<file path="config.mk">
export PLATFORM = ihp-sg13g2
export DESIGN_NAME = axi_burst_master
export DESIGN_NICKNAME = d
export VERILOG_FILES = /design/src/rtl/axi_burst_master_pkg.sv /design/src/rtl/axi_burst_pattern_gen.sv /design/src/rtl/axi_burst_master.sv
export SDC_FILE = /design/constraint.sdc
export NUM_CORES = 1
export LEC_CHECK = 0
export BUFFER_PORTS_ARGS = -buffer_cell sg13g2_buf_2
export CORE_MARGIN = 24
export CORE_UTILIZATION = 50
export CTS_BUF_LIST = sg13g2_buf_4
export DETAILED_ROUTE_END_ITERATION = 6
export PLACE_DENSITY_LB_ADDON = 0.15
export SLEW_MARGIN = 25
export SYNTH_ARGS = -nofsm -noshare
export SYNTH_HDL_FRONTEND = slang
export SYNTH_SLANG_ARGS = --single-unit
</file>
<file path="constraint.sdc">
create_clock -name ACLK -period 1.9 [get_ports ACLK]
set_input_delay 0.285 -clock ACLK [delete_from_list [all_inputs] [get_ports ACLK]]
set_output_delay 0.285 -clock ACLK [all_outputs]
set_load 0.005 [all_outputs]
</file>
<file path="src/rtl/axi_burst_master_pkg.sv">
// Shared types and constants for the AXI3 burst master: FSM states, burst/response
// codes, status-error bit positions and the worst-response helper.
package axi_burst_master_pkg;

    typedef enum logic [2:0] {
        ST_IDLE,
        ST_WR,
        ST_WR_RESP,
        ST_RD_ADDR,
        ST_RD_DATA,
        ST_DONE
    } state_t;

    localparam logic [1:0] BURST_INCR  = 2'b01;
    localparam logic [1:0] RESP_OKAY   = 2'b00;
    localparam logic [1:0] RESP_SLVERR = 2'b10;
    localparam logic [1:0] RESP_DECERR = 2'b11;

    localparam int ERR_DATA    = 0;
    localparam int ERR_LAST    = 1;
    localparam int ERR_ID      = 2;
    localparam int ERR_TIMEOUT = 3;

    function automatic logic [1:0] resp_worst(input logic [1:0] a, input logic [1:0] b);
        return (a > b) ? a : b;
    endfunction

endpackage

</file>
<file path="src/rtl/axi_burst_pattern_gen.sv">
// Combinational test pattern: the 32-bit word (seed + beat) replicated across the bus.
module axi_burst_pattern_gen #(
    parameter int AXI_DWIDTH = 64
) (
    input  logic [31:0]           seed,
    input  logic [3:0]            beat,
    output logic [AXI_DWIDTH-1:0] data
);
    logic [31:0] word;

    assign word = seed + {28'd0, beat};

    generate
        for (genvar gi = 0; gi < AXI_DWIDTH / 32; gi++) begin : g_copy
            assign data[gi*32 +: 32] = word;
        end
    endgenerate

endmodule

</file>
<file path="src/rtl/axi_burst_master.sv">
// Single-outstanding AXI3 burst master: writes a seeded pattern or reads and checks it,
// then pulses a status word with the worst response and sticky error flags.
module axi_burst_master
    import axi_burst_master_pkg::*;
#(
    parameter int AXI_DWIDTH     = 64,
    parameter int ID_WIDTH       = 4,
    parameter int TIMEOUT_CYCLES = 256
) (
    input  logic                    ACLK,
    input  logic                    ARESETN,
    input  logic                    CMD_VALID,
    output logic                    CMD_READY,
    input  logic                    CMD_WRITE,
    input  logic [31:0]             CMD_ADDR,
    input  logic [3:0]              CMD_LEN,
    input  logic [ID_WIDTH-1:0]     CMD_ID,
    input  logic [31:0]             CMD_SEED,
    output logic [ID_WIDTH-1:0]     AWID,
    output logic [31:0]             AWADDR,
    output logic [3:0]              AWLEN,
    output logic [2:0]              AWSIZE,
    output logic [1:0]              AWBURST,
    output logic [1:0]              AWLOCK,
    output logic [3:0]              AWCACHE,
    output logic [2:0]              AWPROT,
    output logic                    AWVALID,
    input  logic                    AWREADY,
    output logic [ID_WIDTH-1:0]     WID,
    output logic [AXI_DWIDTH-1:0]   WDATA,
    output logic [AXI_DWIDTH/8-1:0] WSTRB,
    output logic                    WLAST,
    output logic                    WVALID,
    input  logic                    WREADY,
    input  logic [ID_WIDTH-1:0]     BID,
    input  logic [1:0]              BRESP,
    input  logic                    BVALID,
    output logic                    BREADY,
    output logic [ID_WIDTH-1:0]     ARID,
    output logic [31:0]             ARADDR,
    output logic [3:0]              ARLEN,
    output logic [2:0]              ARSIZE,
    output logic [1:0]              ARBURST,
    output logic [1:0]              ARLOCK,
    output logic [3:0]              ARCACHE,
    output logic [2:0]              ARPROT,
    output logic                    ARVALID,
    input  logic                    ARREADY,
    input  logic [ID_WIDTH-1:0]     RID,
    input  logic [AXI_DWIDTH-1:0]   RDATA,
    input  logic [1:0]              RRESP,
    input  logic                    RLAST,
    input  logic                    RVALID,
    output logic                    RREADY,
    output logic                    STS_VALID,
    output logic [1:0]              STS_RESP,
    output logic [3:0]              STS_ERR
);
    localparam int          STRB_W    = AXI_DWIDTH / 8;
    localparam logic [2:0]  AX_SIZE   = 3'($clog2(STRB_W));
    localparam logic [31:0] ADDR_MASK = ~(32'(STRB_W) - 32'd1);
    localparam int          TW        = (TIMEOUT_CYCLES < 2) ? 1 : $clog2(TIMEOUT_CYCLES + 1);
    localparam logic [TW-1:0] TO_LIM  = TW'((TIMEOUT_CYCLES > 0) ? TIMEOUT_CYCLES - 1 : 0);

    state_t              state_reg;
    logic [3:0]          len_reg, w_beat_reg, r_beat_reg;
    logic [ID_WIDTH-1:0] id_reg;
    logic [31:0]         seed_reg;
    logic                aw_done_reg, w_done_reg;
    logic [3:0]          err_reg;
    logic [1:0]          resp_reg;
    logic [TW-1:0]       timer_reg;

    assign AWLOCK  = 2'b00;
    assign AWCACHE = 4'b0000;
    assign AWPROT  = 3'b000;
    assign ARLOCK  = 2'b00;
    assign ARCACHE = 4'b0000;
    assign ARPROT  = 3'b000;

    logic accept, aw_hs, w_hs, b_hs, ar_hs, r_hs, any_hs, waiting, timeout_hit;
    assign accept  = (state_reg == ST_IDLE) && CMD_READY && CMD_VALID;
    assign aw_hs   = AWVALID && AWREADY;
    assign w_hs    = WVALID && WREADY;
    assign b_hs    = BVALID && BREADY;
    assign ar_hs   = ARVALID && ARREADY;
    assign r_hs    = RVALID && RREADY;
    assign any_hs  = aw_hs || w_hs || b_hs || ar_hs || r_hs;
    assign waiting = (state_reg == ST_WR) || (state_reg == ST_WR_RESP) ||
                     (state_reg == ST_RD_ADDR) || (state_reg == ST_RD_DATA);
    assign timeout_hit = (TIMEOUT_CYCLES != 0) && waiting && !any_hs && (timer_reg >= TO_LIM);

    // In IDLE the generator prepares beat 0 of the incoming command; afterwards the next beat.
    logic [31:0]           gw_seed;
    logic [3:0]            gw_beat;
    logic [AXI_DWIDTH-1:0] gw_data, gr_data;
    assign gw_seed = (state_reg == ST_IDLE) ? CMD_SEED : seed_reg;
    assign gw_beat = (state_reg == ST_IDLE) ? 4'd0 : w_beat_reg + 4'd1;

    axi_burst_pattern_gen #(.AXI_DWIDTH(AXI_DWIDTH)) u_gen_w (
        .seed(gw_seed), .beat(gw_beat), .data(gw_data)
    );
    axi_burst_pattern_gen #(.AXI_DWIDTH(AXI_DWIDTH)) u_gen_r (
        .seed(seed_reg), .beat(r_beat_reg), .data(gr_data)
    );

    logic [3:0] r_err, b_err;
    logic [1:0] r_resp, b_resp;
    logic       r_end;
    always_comb begin
        r_err           = err_reg;
        r_err[ERR_DATA] = err_reg[ERR_DATA] | (RDATA != gr_data);
        r_err[ERR_ID]   = err_reg[ERR_ID]   | (RID != id_reg);
        r_err[ERR_LAST] = err_reg[ERR_LAST] | (RLAST != (r_beat_reg == len_reg));
        b_err           = err_reg;
        b_err[ERR_ID]   = err_reg[ERR_ID]   | (BID != id_reg);
        r_resp          = resp_worst(resp_reg, RRESP);
        b_resp          = resp_worst(resp_reg, BRESP);
        r_end           = RLAST || (r_beat_reg == len_reg);
    end

    always_ff @(posedge ACLK or negedge ARESETN) begin
        if (!ARESETN) begin
            state_reg   <= ST_IDLE;
            CMD_READY   <= 1'b0;
            AWID <= '0; AWADDR <= '0; AWLEN <= '0; AWSIZE <= '0; AWBURST <= '0; AWVALID <= 1'b0;
            WID  <= '0; WDATA  <= '0; WSTRB <= '0; WLAST  <= 1'b0; WVALID  <= 1'b0;
            BREADY      <= 1'b0;
            ARID <= '0; ARADDR <= '0; ARLEN <= '0; ARSIZE <= '0; ARBURST <= '0; ARVALID <= 1'b0;
            RREADY      <= 1'b0;
            STS_VALID   <= 1'b0;
            STS_RESP    <= '0;
            STS_ERR     <= '0;
            len_reg     <= '0;
            w_beat_reg  <= '0;
            r_beat_reg  <= '0;
            id_reg      <= '0;
            seed_reg    <= '0;
            aw_done_reg <= 1'b0;
            w_done_reg  <= 1'b0;
            err_reg     <= '0;
            resp_reg    <= '0;
            timer_reg   <= '0;
        end else begin
            STS_VALID <= 1'b0;
            if (accept || any_hs)
                timer_reg <= TW'(1);
            else if (waiting)
                timer_reg <= timer_reg + 1'b1;

            if (timeout_hit) begin
                AWVALID              <= 1'b0;
                WVALID               <= 1'b0;
                BREADY               <= 1'b0;
                ARVALID              <= 1'b0;
                RREADY               <= 1'b0;
                err_reg[ERR_TIMEOUT] <= 1'b1;
                STS_VALID            <= 1'b1;
                STS_RESP             <= resp_reg;
                STS_ERR              <= err_reg | 4'b1000;
                state_reg            <= ST_DONE;
            end else begin
                case (state_reg)
                    ST_IDLE: begin
                        if (accept) begin
                            CMD_READY   <= 1'b0;
                            len_reg     <= CMD_LEN;
                            id_reg      <= CMD_ID;
                            seed_reg    <= CMD_SEED;
                            w_beat_reg  <= '0;
                            r_beat_reg  <= '0;
                            aw_done_reg <= 1'b0;
                            w_done_reg  <= 1'b0;
                            err_reg     <= '0;
                            resp_reg    <= RESP_OKAY;
                            if (CMD_WRITE) begin
                                AWID      <= CMD_ID;
                                AWADDR    <= CMD_ADDR & ADDR_MASK;
                                AWLEN     <= CMD_LEN;
                                AWSIZE    <= AX_SIZE;
                                AWBURST   <= BURST_INCR;
                                AWVALID   <= 1'b1;
                                WID       <= CMD_ID;
                                WDATA     <= gw_data;
                                WSTRB     <= '1;
                                WLAST     <= (CMD_LEN == 4'd0);
                                WVALID    <= 1'b1;
                                state_reg <= ST_WR;
                            end else begin
                                ARID      <= CMD_ID;
                                ARADDR    <= CMD_ADDR & ADDR_MASK;
                                ARLEN     <= CMD_LEN;
                                ARSIZE    <= AX_SIZE;
                                ARBURST   <= BURST_INCR;
                                ARVALID   <= 1'b1;
                                state_reg <= ST_RD_ADDR;
                            end
                        end else begin
                            CMD_READY <= 1'b1;
                        end
                    end
                    ST_WR: begin
                        if (aw_hs) begin
                            AWVALID     <= 1'b0;
                            aw_done_reg <= 1'b1;
                        end
                        if (w_hs) begin
                            if (WLAST) begin
                                WVALID     <= 1'b0;
                                WLAST      <= 1'b0;
                                w_done_reg <= 1'b1;
                            end else begin
                                w_beat_reg <= w_beat_reg + 4'd1;
                                WDATA      <= gw_data;
                                WLAST      <= (w_beat_reg + 4'd1 == len_reg);
                            end
                        end
                        if ((aw_done_reg || aw_hs) && (w_done_reg || (w_hs && WLAST))) begin
                            BREADY    <= 1'b1;
                            state_reg <= ST_WR_RESP;
                        end
                    end
                    ST_WR_RESP: begin
                        if (b_hs) begin
                            BREADY    <= 1'b0;
                            err_reg   <= b_err;
                            resp_reg  <= b_resp;
                            STS_VALID <= 1'b1;
                            STS_RESP  <= b_resp;
                            STS_ERR   <= b_err;
                            state_reg <= ST_DONE;
                        end
                    end
                    ST_RD_ADDR: begin
                        if (ar_hs) begin
                            ARVALID   <= 1'b0;
                            RREADY    <= 1'b1;
                            state_reg <= ST_RD_DATA;
                        end
                    end
                    ST_RD_DATA: begin
                        if (r_hs) begin
                            r_beat_reg <= r_beat_reg + 4'd1;
                            err_reg    <= r_err;
                            resp_reg   <= r_resp;
                            if (r_end) begin
                                RREADY    <= 1'b0;
                                STS_VALID <= 1'b1;
                                STS_RESP  <= r_resp;
                                STS_ERR   <= r_err;
                                state_reg <= ST_DONE;
                            end
                        end
                    end
                    ST_DONE: begin
                        CMD_READY <= 1'b1;
                        state_reg <= ST_IDLE;
                    end
                    default: state_reg <= ST_IDLE;
                endcase
            end
        end
    end

endmodule

</file>
; ---- Yosys cells after proc, flatten, opt, wreduce, memory -nomap -nowiden
; Cells that the tools add are included.
[classes]
addsub = 5
order_cmp = 3
eq_ne = 32
muxes = 84
n_bitwise = 7
reduce_logical = 57
[op_table]
columns = operator, n
row1 = $mux W64, 4
row2 = $pmux W64 S2, 1
row3 = $add A32 B4 Y32, 2
row4 = $ne A64 B64 Y1, 1
row5 = $mux W4, 9
row6 = $reduce_and A4 Y1, 9
row7 = $mux W1, 32
row8 = $mux W32, 1
row9 = $ne A3 B3 Y1 const B, 10
row10 = $reduce_and A5 Y1, 6
row11 = $mux W3, 9
row12 = $pmux W4 S2, 3
row13 = $ne A2 B2 Y1 const B, 10
row14 = $pmux W1 S2, 10
row15 = $mux W2, 9
row16 = $mux W9, 2
row17 = $reduce_bool A3 Y1, 6
row18 = $pmux W3 S5, 1
row19 = $pmux W4 S3, 1
row20 = $reduce_and A6 Y1, 2
row21 = $reduce_bool A2 Y1, 6
row22 = $logic_and A1 B1 Y1, 11
row23 = $logic_or A1 B1 Y1, 11
row24 = $add A9 B1 Y9 const B, 1
row25 = 19 further kinds, 31
[word_totals]
ff_bits = 225
output_inout_bits = 198
elab_cells = 223

; ---- Longest topological paths before layout
; Gate-level depths: netlist of the first run.
[depth]
word_depth = 10
depth_mapped = 13
depth_no_buf = 9

; ---- Modules after synthesis
; A second synthesis of the first run with hierarchy kept.
[hier_totals]
hier_cells = 1171
area_unflattened_um2 = 22421.8
[modules_own_cells]
columns = module, n_inst, cells_each, area_per_inst_um2, seq_area_each_um2
row1 = axi_burst_master, 1, 885, 19439.1, 10875.5
row2 = axi_burst_pattern_gen at u_gen_r, 1, 150, 1498.6, 0.0
row3 = axi_burst_pattern_gen at u_gen_w, 1, 136, 1484.1, 0.0

; ---- Least setup slack after synthesis of the first run
; Ideal clock, no wire load.
[synth_timing]
kind = register -> register
startpoint = reg seed_reg[20]
endpoint = reg STS_ERR[0]
arrival_time_ps = 1684
required_ps = 1766
path_slack_ps = 82
stages_incl_launch_ff = 12
path_buffers = 2
synth_period_minus_slack_ps = 1818
path_cell_list = dfrbpq_1 buf_8 and4_1 buf_8 nand3_1 nor4_2 xnor2_1 mux2_1 nor4_2 nand4_1 nor3_1 a221oi_1
[synth_via]
elab_chain_cells = 7
[synth_rtl]
columns = element, line_no
row1 = from (decl), axi_burst_master.sv:68  ; logic [31:0] seed_reg;
row2 = from (signal assigned), axi_burst_master.sv:138  ; seed_reg <= '0;
row3 = from (signal assigned), axi_burst_master.sv:169  ; seed_reg <= CMD_SEED;
row4 = $add A32 B4 Y32, axi_burst_pattern_gen.sv:11  ; assign word = seed + {28'd0, beat};
row5 = $ne A64 B64 Y1, axi_burst_master.sv:112  ; r_err[ERR_DATA] = err_reg[ERR_DATA] | (RDATA != gr_data);
row6 = $or A1 B1 Y1, axi_burst_master.sv:112
row7 = $mux W4, axi_burst_master.sv:246  ; if (r_end) begin
row8 = $mux W4, axi_burst_master.sv:242  ; if (r_hs) begin
row9 = $pmux W4 S2, axi_burst_master.sv:163  ; case (state_reg)
row10 = $mux W4, axi_burst_master.sv:151  ; if (timeout_hit) begin
row11 = to (signal assigned), axi_burst_master.sv:160  ; STS_ERR <= err_reg | 4'b1000;
row12 = to (signal assigned), axi_burst_master.sv:230  ; STS_ERR <= b_err;
row13 = to (signal assigned), axi_burst_master.sv:250  ; STS_ERR <= r_err;
row14 = to (decl), axi_burst_master.sv:57  ; output logic [3:0] STS_ERR
; No other way between the ends. The select of a mux whose other input is x is not followed.
; A chain may end at the register's enable or synchronous reset.

; ---- Worst setup path after layout of the first run
[layout_timing]
startpoint = reg seed_reg[2]
endpoint = reg WDATA[62]
[layout_via]
elab_chain_cells = 5
word_cells_on_any_way = 7
classes_between = add/sub (1) / mux (6)
[layout_rtl]
columns = element, line_no
row1 = $mux W32 *, axi_burst_master.sv:97  ; assign gw_seed = (state_reg == ST_IDLE) ? CMD_SEED : seed_reg;
row2 = $add A32 B4 Y32 *, axi_burst_pattern_gen.sv:11
row3 = $mux W64 (on tied branches), "axi_burst_master.sv:208, axi_burst_master.sv:176"
row4 = $mux W64 (on tied branches), "axi_burst_master.sv:207, axi_burst_master.sv:165"
row5 = $pmux W64 S2 *, axi_burst_master.sv:163
row6 = to (signal assigned), axi_burst_master.sv:184  ; WDATA <= gw_data;
row7 = to (signal assigned), axi_burst_master.sv:214  ; WDATA <= gw_data;
row8 = to (decl), axi_burst_master.sv:30  ; output logic [AXI_DWIDTH-1:0] WDATA,
; Mark *: on every way between the ends. The rest lies on a longest branch, timed or not. The select of a mux whose other input is x is not followed.

==> results of run 1 <==
Yosys cell counts (15+ instances only):
cell type  instances  area share
nand3_1           59       0.026
a221oi_1          22       0.015
mux2_1           131        0.11
nor3_1            26       0.011
nand2b_1          18      0.0078
xor2_1            32       0.022
xnor2_1           39       0.027
nand2_1          131       0.045
a21oi_1           56       0.024
o21ai_1           95       0.041
buf_8             15       0.017
inv_1             40       0.010
a22oi_1           26       0.013
buf_1            131       0.045
dfrbpq_1         190        0.44
nor2_1            71       0.025
or2_1             18      0.0078
nand4_1           38       0.020
buf_2             15      0.0065
a21o_1            23       0.014
and2_1            25       0.011
critical path, stage by stage, from the launching register on:
cell	delay (ns)
dfrbpq_2	0.23
buf_8	0.09
a21o_1	0.10
o21ai_1	0.07
a221oi_1	0.16
a21o_1	0.12
nand4_1	0.17
buf_1	0.11
a221oi_1	0.20
buf_2	0.15
buf_8	0.08
nand4_1	0.15
xor2_1	0.15
o21ai_1	0.09
layout by cell type, fill, tap and decap left out, drive strengths merged:
cell	n
or2	18
dfrbpq	190
nand4	38
nand3	59
mux4	1
and2	26
nand2	131
xnor2	39
tielo	28
nor3	27
dlygate4sd3	1
o21ai	95
and3	12
mux2	136
a221oi	22
nor2	72
inv	42
or3	8
or4	7
xor2	32
a22oi	26
nand2b	18
and4	5
nor4	16
a21o	23
nor2b	13
buf	658
nand3b	1
a21oi	56
metal layers:
layer / global-route usage / vias up / wire [µm]
Metal1: - / 5553 / -
Metal2: 0.281 / 5033 / 29800
Metal3: 0.173 / 310 / 23800
Metal4: 0.00107 / 6 / 2130
Metal5: 0 / - / 38
worst paths after layout:
check	to	slack, ns	cells past startpoint
worst max-delay path	WDATA[62]	-0.10	13
worst min-delay path	seed_reg[1]	0.05	3
worst max register to register	WDATA[62]	-0.10	13
worst min register to register	aw_done_reg	0.29	2
max in group asynchronous	AWLEN[3]	1.13	4
min in group asynchronous	err_reg[3]	0.32	2
cell type report:
type	count	area (µm²)	area share
inverters	40	218	0.00841
flip-flops and latches	190	9330	0.360
multi-input cells	881	9950	0.384
clock inverters	2	10.9	0.000420
clock buffers	49	711	0.0275
tie cells	28	203	0.00785
repair buffers	610	5470	0.211
report_power, final:
part	total (mW)	switching, mW	internal [mW]
combinational	7.14	3.64	3.50
clock	1.94	0.986	0.949
sequential	8.70	0.818	7.88
cells by family (layout without fill, tap and decap cells):
family	Yosys count	count (layout)	share of synthesized area
DFF	190	190	0.444
muxes	137	137	0.120
AOI/OAI and AO/OA	222	222	0.108
xor gates and xnor gates	71	71	0.0491
other	1	28	0.000346
buffers and inverters	213	701	0.0874
and+or+nand+nor	451	451	0.192
repair_timing:
action,CTS,global route
gates resized for setup,27,46
setup buffers,10,23
endpoints found under the hold margin,0,1
hold buffers,0,1
setup endpoints to repair,24,73
pin swaps,16,38
==> results_dict.tcl, run 1 <==
set metrics [dict create \
    taps 0 \
    hold_path.startpoint "CMD_SEED[1]" \
    pre_cts_slack_ns -0.141 \
    tightestPinTransition_ns 0.342 \
    diodes 0 \
    timing.final.crit_share 1.05 \
    antenna_found_initial 0 \
    critPathKind "reg2reg" \
    yosys_register_bits 190 \
    yosys_warnings 1 \
    dieArea_um2 63900 \
    ant_nets 0 \
    routed_wl_um 55800 \
    dr.pass1.iters 5 \
    fillerInstances 2158 \
    yosysSeqAreaShare 0.444 \
    hold_class "in2reg" \
    drive_above_1_share 0.272 \
    status "finished, violations left" \
    slew_headroom 0.864 \
    fin_ws_ns -0.104 \
    leakage_nw 1090 \
    failed_checks "fanout limit, setup timing" \
    skew_ns 0.0233 \
    max_freq_mhz 499 \
    clk_pin_slew_worst_paths_ns 0.04 \
    overflow 0 \
    numClockSinks 190 \
    drv_fanout 1 \
    start_kind "flip-flop" \
    track_usage 0.111 \
    utilization 0.632 \
    cts_max_level 5 \
    io_buffers 324 \
    vias 10900 \
    setup_violations 15 \
    post-route-drc-count 0 \
    dieWidth_um 253 \
    viasPerCell 6.06 \
    crit_path_end_kind "flip-flop" \
    p_per_area_nw_per_um2 686 \
    finalNetCount 1958 \
    r2r_start "seed_reg[2]" \
    grt_max_degree 17 \
    clk_path_buf_depth 3 \
    area_delta_synth_final_pct 23.4 \
    place_inst 1717 \
    critPathMaxFanout 4 \
    cts_tree "done" \
    rsz0062_at_grt "true" \
    wl_per_cell_um 31.0 \
    fin_area_um2 25900 \
    fin_cells 1800 \
    die_y_um 253 \
    hold_violations 0 \
    required_ns 2.17 \
    first_global_vias 11100 \
    cap_violations 0 \
    synth_area_um2 21000 \
    clk_latency_ns 0.41 \
    syn_inst 1285 \
    start_util 0.512 \
    cts_made_buffers 49 \
    ys.flop_type "dfrbpq_1" \
    yosys.cell_types.count 38 \
    rows 53 \
    slew_violations 0 \
    period_needed_ns 2.00 \
    grt_first_pass_wirelength_um 81700 \
    worstPathArrival_ns 2.27 \
    irDropWorstVdd_mv 10.9 \
    first_iter_violations 636 \
    fin_setup_tns_ns -0.620 \
    ioPinCount 356 \
    synth_area_per_cell_um2 16.3 \
    place_congestion 0.600 \
    core_area_um2 41000 \
    root_buffer "buf_4" \
    power_mw 17.8 \
    critPathLaunch "seed_reg[2]" \
    dpl.hpwl_um 46500 \
    hold_ws_ns 0.0522 \
    dpl-instance-area_um2 24600 \
]
No activity file was read; power rests on OpenSTA's default activity.
==> run 2, diff against run 1 <==
REMOVE_ABC_BUFFERS = 1   (was default)
==> run 2 against run 1 <==
Compared with the run above: the flow still finishes with violations (fanout limit, setup timing); worst hold slack better by 0.0059 ns; routed wire length fell by 1.2%; non-clock buffer count shrank 30; critical path depth fell by 2; via count is 3.1% lower; maximum frequency increased by 4.0%; sequential share of layout area rose by 0.64 points; core utilization down 1.2 points; setup slack gained 0.078 ns; register-to-register slack improved by 0.08 ns; clock power barely moved; critical path type unchanged; critical endpoint is now STS_ERR[0]; largest cell class unchanged.
==> results_dict.tcl, run 2 (same netlist as run 1, synthesis figures left out) <==
set metrics [dict create \
    max_freq_mhz 519 \
    routed_wl_um 55100 \
    start_util 0.512 \
    critPathMaxFanout 3 \
    utilization 0.620 \
    p_per_area_nw_per_um2 687 \
    skew_ns 0.0158 \
    dpl-instance-area_um2 24400 \
    required_ns 2.17 \
    fin_cells 1770 \
    diodes 0 \
    dr.pass1.iters 5 \
    power_frac_clock 0.110 \
    clk_path_buf_depth 3 \
    hold_violations 0 \
    first_global_vias 11000 \
    first_iter_violations 583 \
    tightestPinTransition_ns 0.355 \
    rsz0062_at_grt "true" \
    hold_ws_ns 0.0581 \
    pwr-share-comb 0.393 \
    wl_metal4_um 1810 \
    crit_path_end_kind "flip-flop" \
    critPathKind "reg2reg" \
    dieArea_um2 63900 \
    setup_violations 3 \
    dpl.hpwl_um 46200 \
    grt_first_pass_wirelength_um 80900 \
    fillerInstances 2199 \
    die_y_um 253 \
    track_usage 0.111 \
    place_congestion 0.612 \
    wl_metal3_um 27100 \
    irDropWorstVdd_mv 10.4 \
    clk_pin_slew_worst_paths_ns 0.05 \
    wl_metal2_um 26200 \
    status "finished, violations left" \
    p_int_mw 12.2 \
    grt_max_degree 17 \
    hold_class "in2reg" \
    core_area_um2 41000 \
    dieWidth_um 253 \
    area_delta_synth_final_pct 21.1 \
    fin_setup_tns_ns -0.0332 \
    place_inst 1697 \
    clk_latency_ns 0.40 \
    cts_made_buffers 49 \
    leakage_nw 1110 \
    post-route-drc-count 0 \
    finalNetCount 1928 \
    switching_share 0.302 \
    overflow 0 \
    start_kind "flip-flop" \
    layout_common_cells "buf_2 (361), buf_1 (202), dfrbpq_1 (186), mux2_1 (131), nand2_1 (129)" \
    vias 10600 \
    cts_tree "done" \
    numClockSinks 190 \
    pwr-share-seq 0.497 \
    period_needed_ns 1.93 \
    switching_power_mw 5.26 \
    rows 53 \
    antenna_found_initial 0 \
    slew_headroom 0.858 \
    worstPathArrival_ns 2.19 \
    root_buffer "buf_4" \
    timing.final.crit_share 1.01 \
    drive_above_1_share 0.256 \
    cap_violations 0 \
    io_buffers 324 \
    wl_per_cell_um 31.1 \
    taps 0 \
    fin_area_um2 25400 \
    ioPinCount 356 \
    viasPerCell 5.97 \
    fin_ws_ns -0.0260 \
    ant_nets 0 \
    final_common_cell "buf_2" \
    slew_violations 0 \
    failed_checks "fanout limit, setup timing" \
    cts_max_level 5 \
    drv_fanout 1 \
]
[run 2: cell types whose count changed in the layout (fill, tap and decap cells not counted), moves of 2 or more]
cell      before  now
nor3_2         5    3
dfrbpq_1     177  186
buf_2        366  361
buf_4         55   59
nand2_2        8    2
a21oi_1       51   55
buf_8         20    7
dfrbpq_2      13    4
nand2_1      123  129
a21oi_2        5    1
buf_1        217  202
nor3_1        22   24
[run 2: per-stage QoR]
step | total power, mW | setup WS, ns
2_1_floorplan | 12.2 | -2.50
3_3_place_gp | 15.4 | -0.0580
3_5_place_dp | 15.5 | -0.0704
4_1_cts | 17.4 | -0.0154
5_1_grt | 18.5 | -0.153
6_report | 17.5 | -0.0260
[run 2: layout make-up]
class	count	area [µm²]	share of cell area
Clock buffer	49	711	0.0280
Clock inverter	2	10.9	0.000429
Inverter	40	218	0.00857
Multi-Input combinational cell	881	9900	0.390
Sequential cell	190	9320	0.367
Tie cell	28	203	0.00800
Timing Repair Buffer	580	5050	0.199
[run 2: timing repair]
action,in CTS,in global routing
resized for setup,9,17
cloned,0,0
setup buffers,6,16
hold buffers,0,0
endpoints found under the setup margin,6,24
pin swaps,3,18
[run 2: path summary, 6_finish.rpt]
check | startpoint | end | slack (ns) | cells after the start
max | seed_reg[20] | STS_ERR[0] | -0.03 | 11
min | CMD_SEED[20] | seed_reg[20] | 0.06 | 3
max reg2reg | seed_reg[20] | STS_ERR[0] | -0.03 | 11
min reg2reg | aw_done_reg | aw_done_reg | 0.29 | 2
max in group asynchronous | ARESETN | AWADDR[3] | 1.10 | 4
min in group asynchronous | ARESETN | ARADDR[21] | 0.30 | 2
[run 2: worst max-delay path, cell delays in order (launching register included)]
cell and delay (ns):
dfrbpq_1 0.19, and4_1 0.19, nand3_1 0.15, buf_1 0.13, or4_2 0.25, nor2_1 0.08
xnor2_1 0.10, mux2_1 0.16, nand4_1 0.16, nor4_2 0.16, buf_2 0.13, a221oi_1 0.07
[run 2: layer usage]
metal,track usage,up-vias,share of wire
Metal1,-,5486,-
Metal2,0.248,4809,0.48
Metal3,0.196,269,0.49
Metal4,0.00249,2,0.033
Metal5,0,-,0.000036
[run 2: power by group through the flow]
stage / logic (mW) / clock network (mW) / registers (mW)
floorplan: 3.42 / 0 / 8.80
global placement: 6.65 / 0 / 8.71
detailed placement: 6.75 / 0 / 8.73
CTS: 6.80 / 1.95 / 8.69
global route: 7.55 / 2.11 / 8.85
finish: 6.85 / 1.92 / 8.69
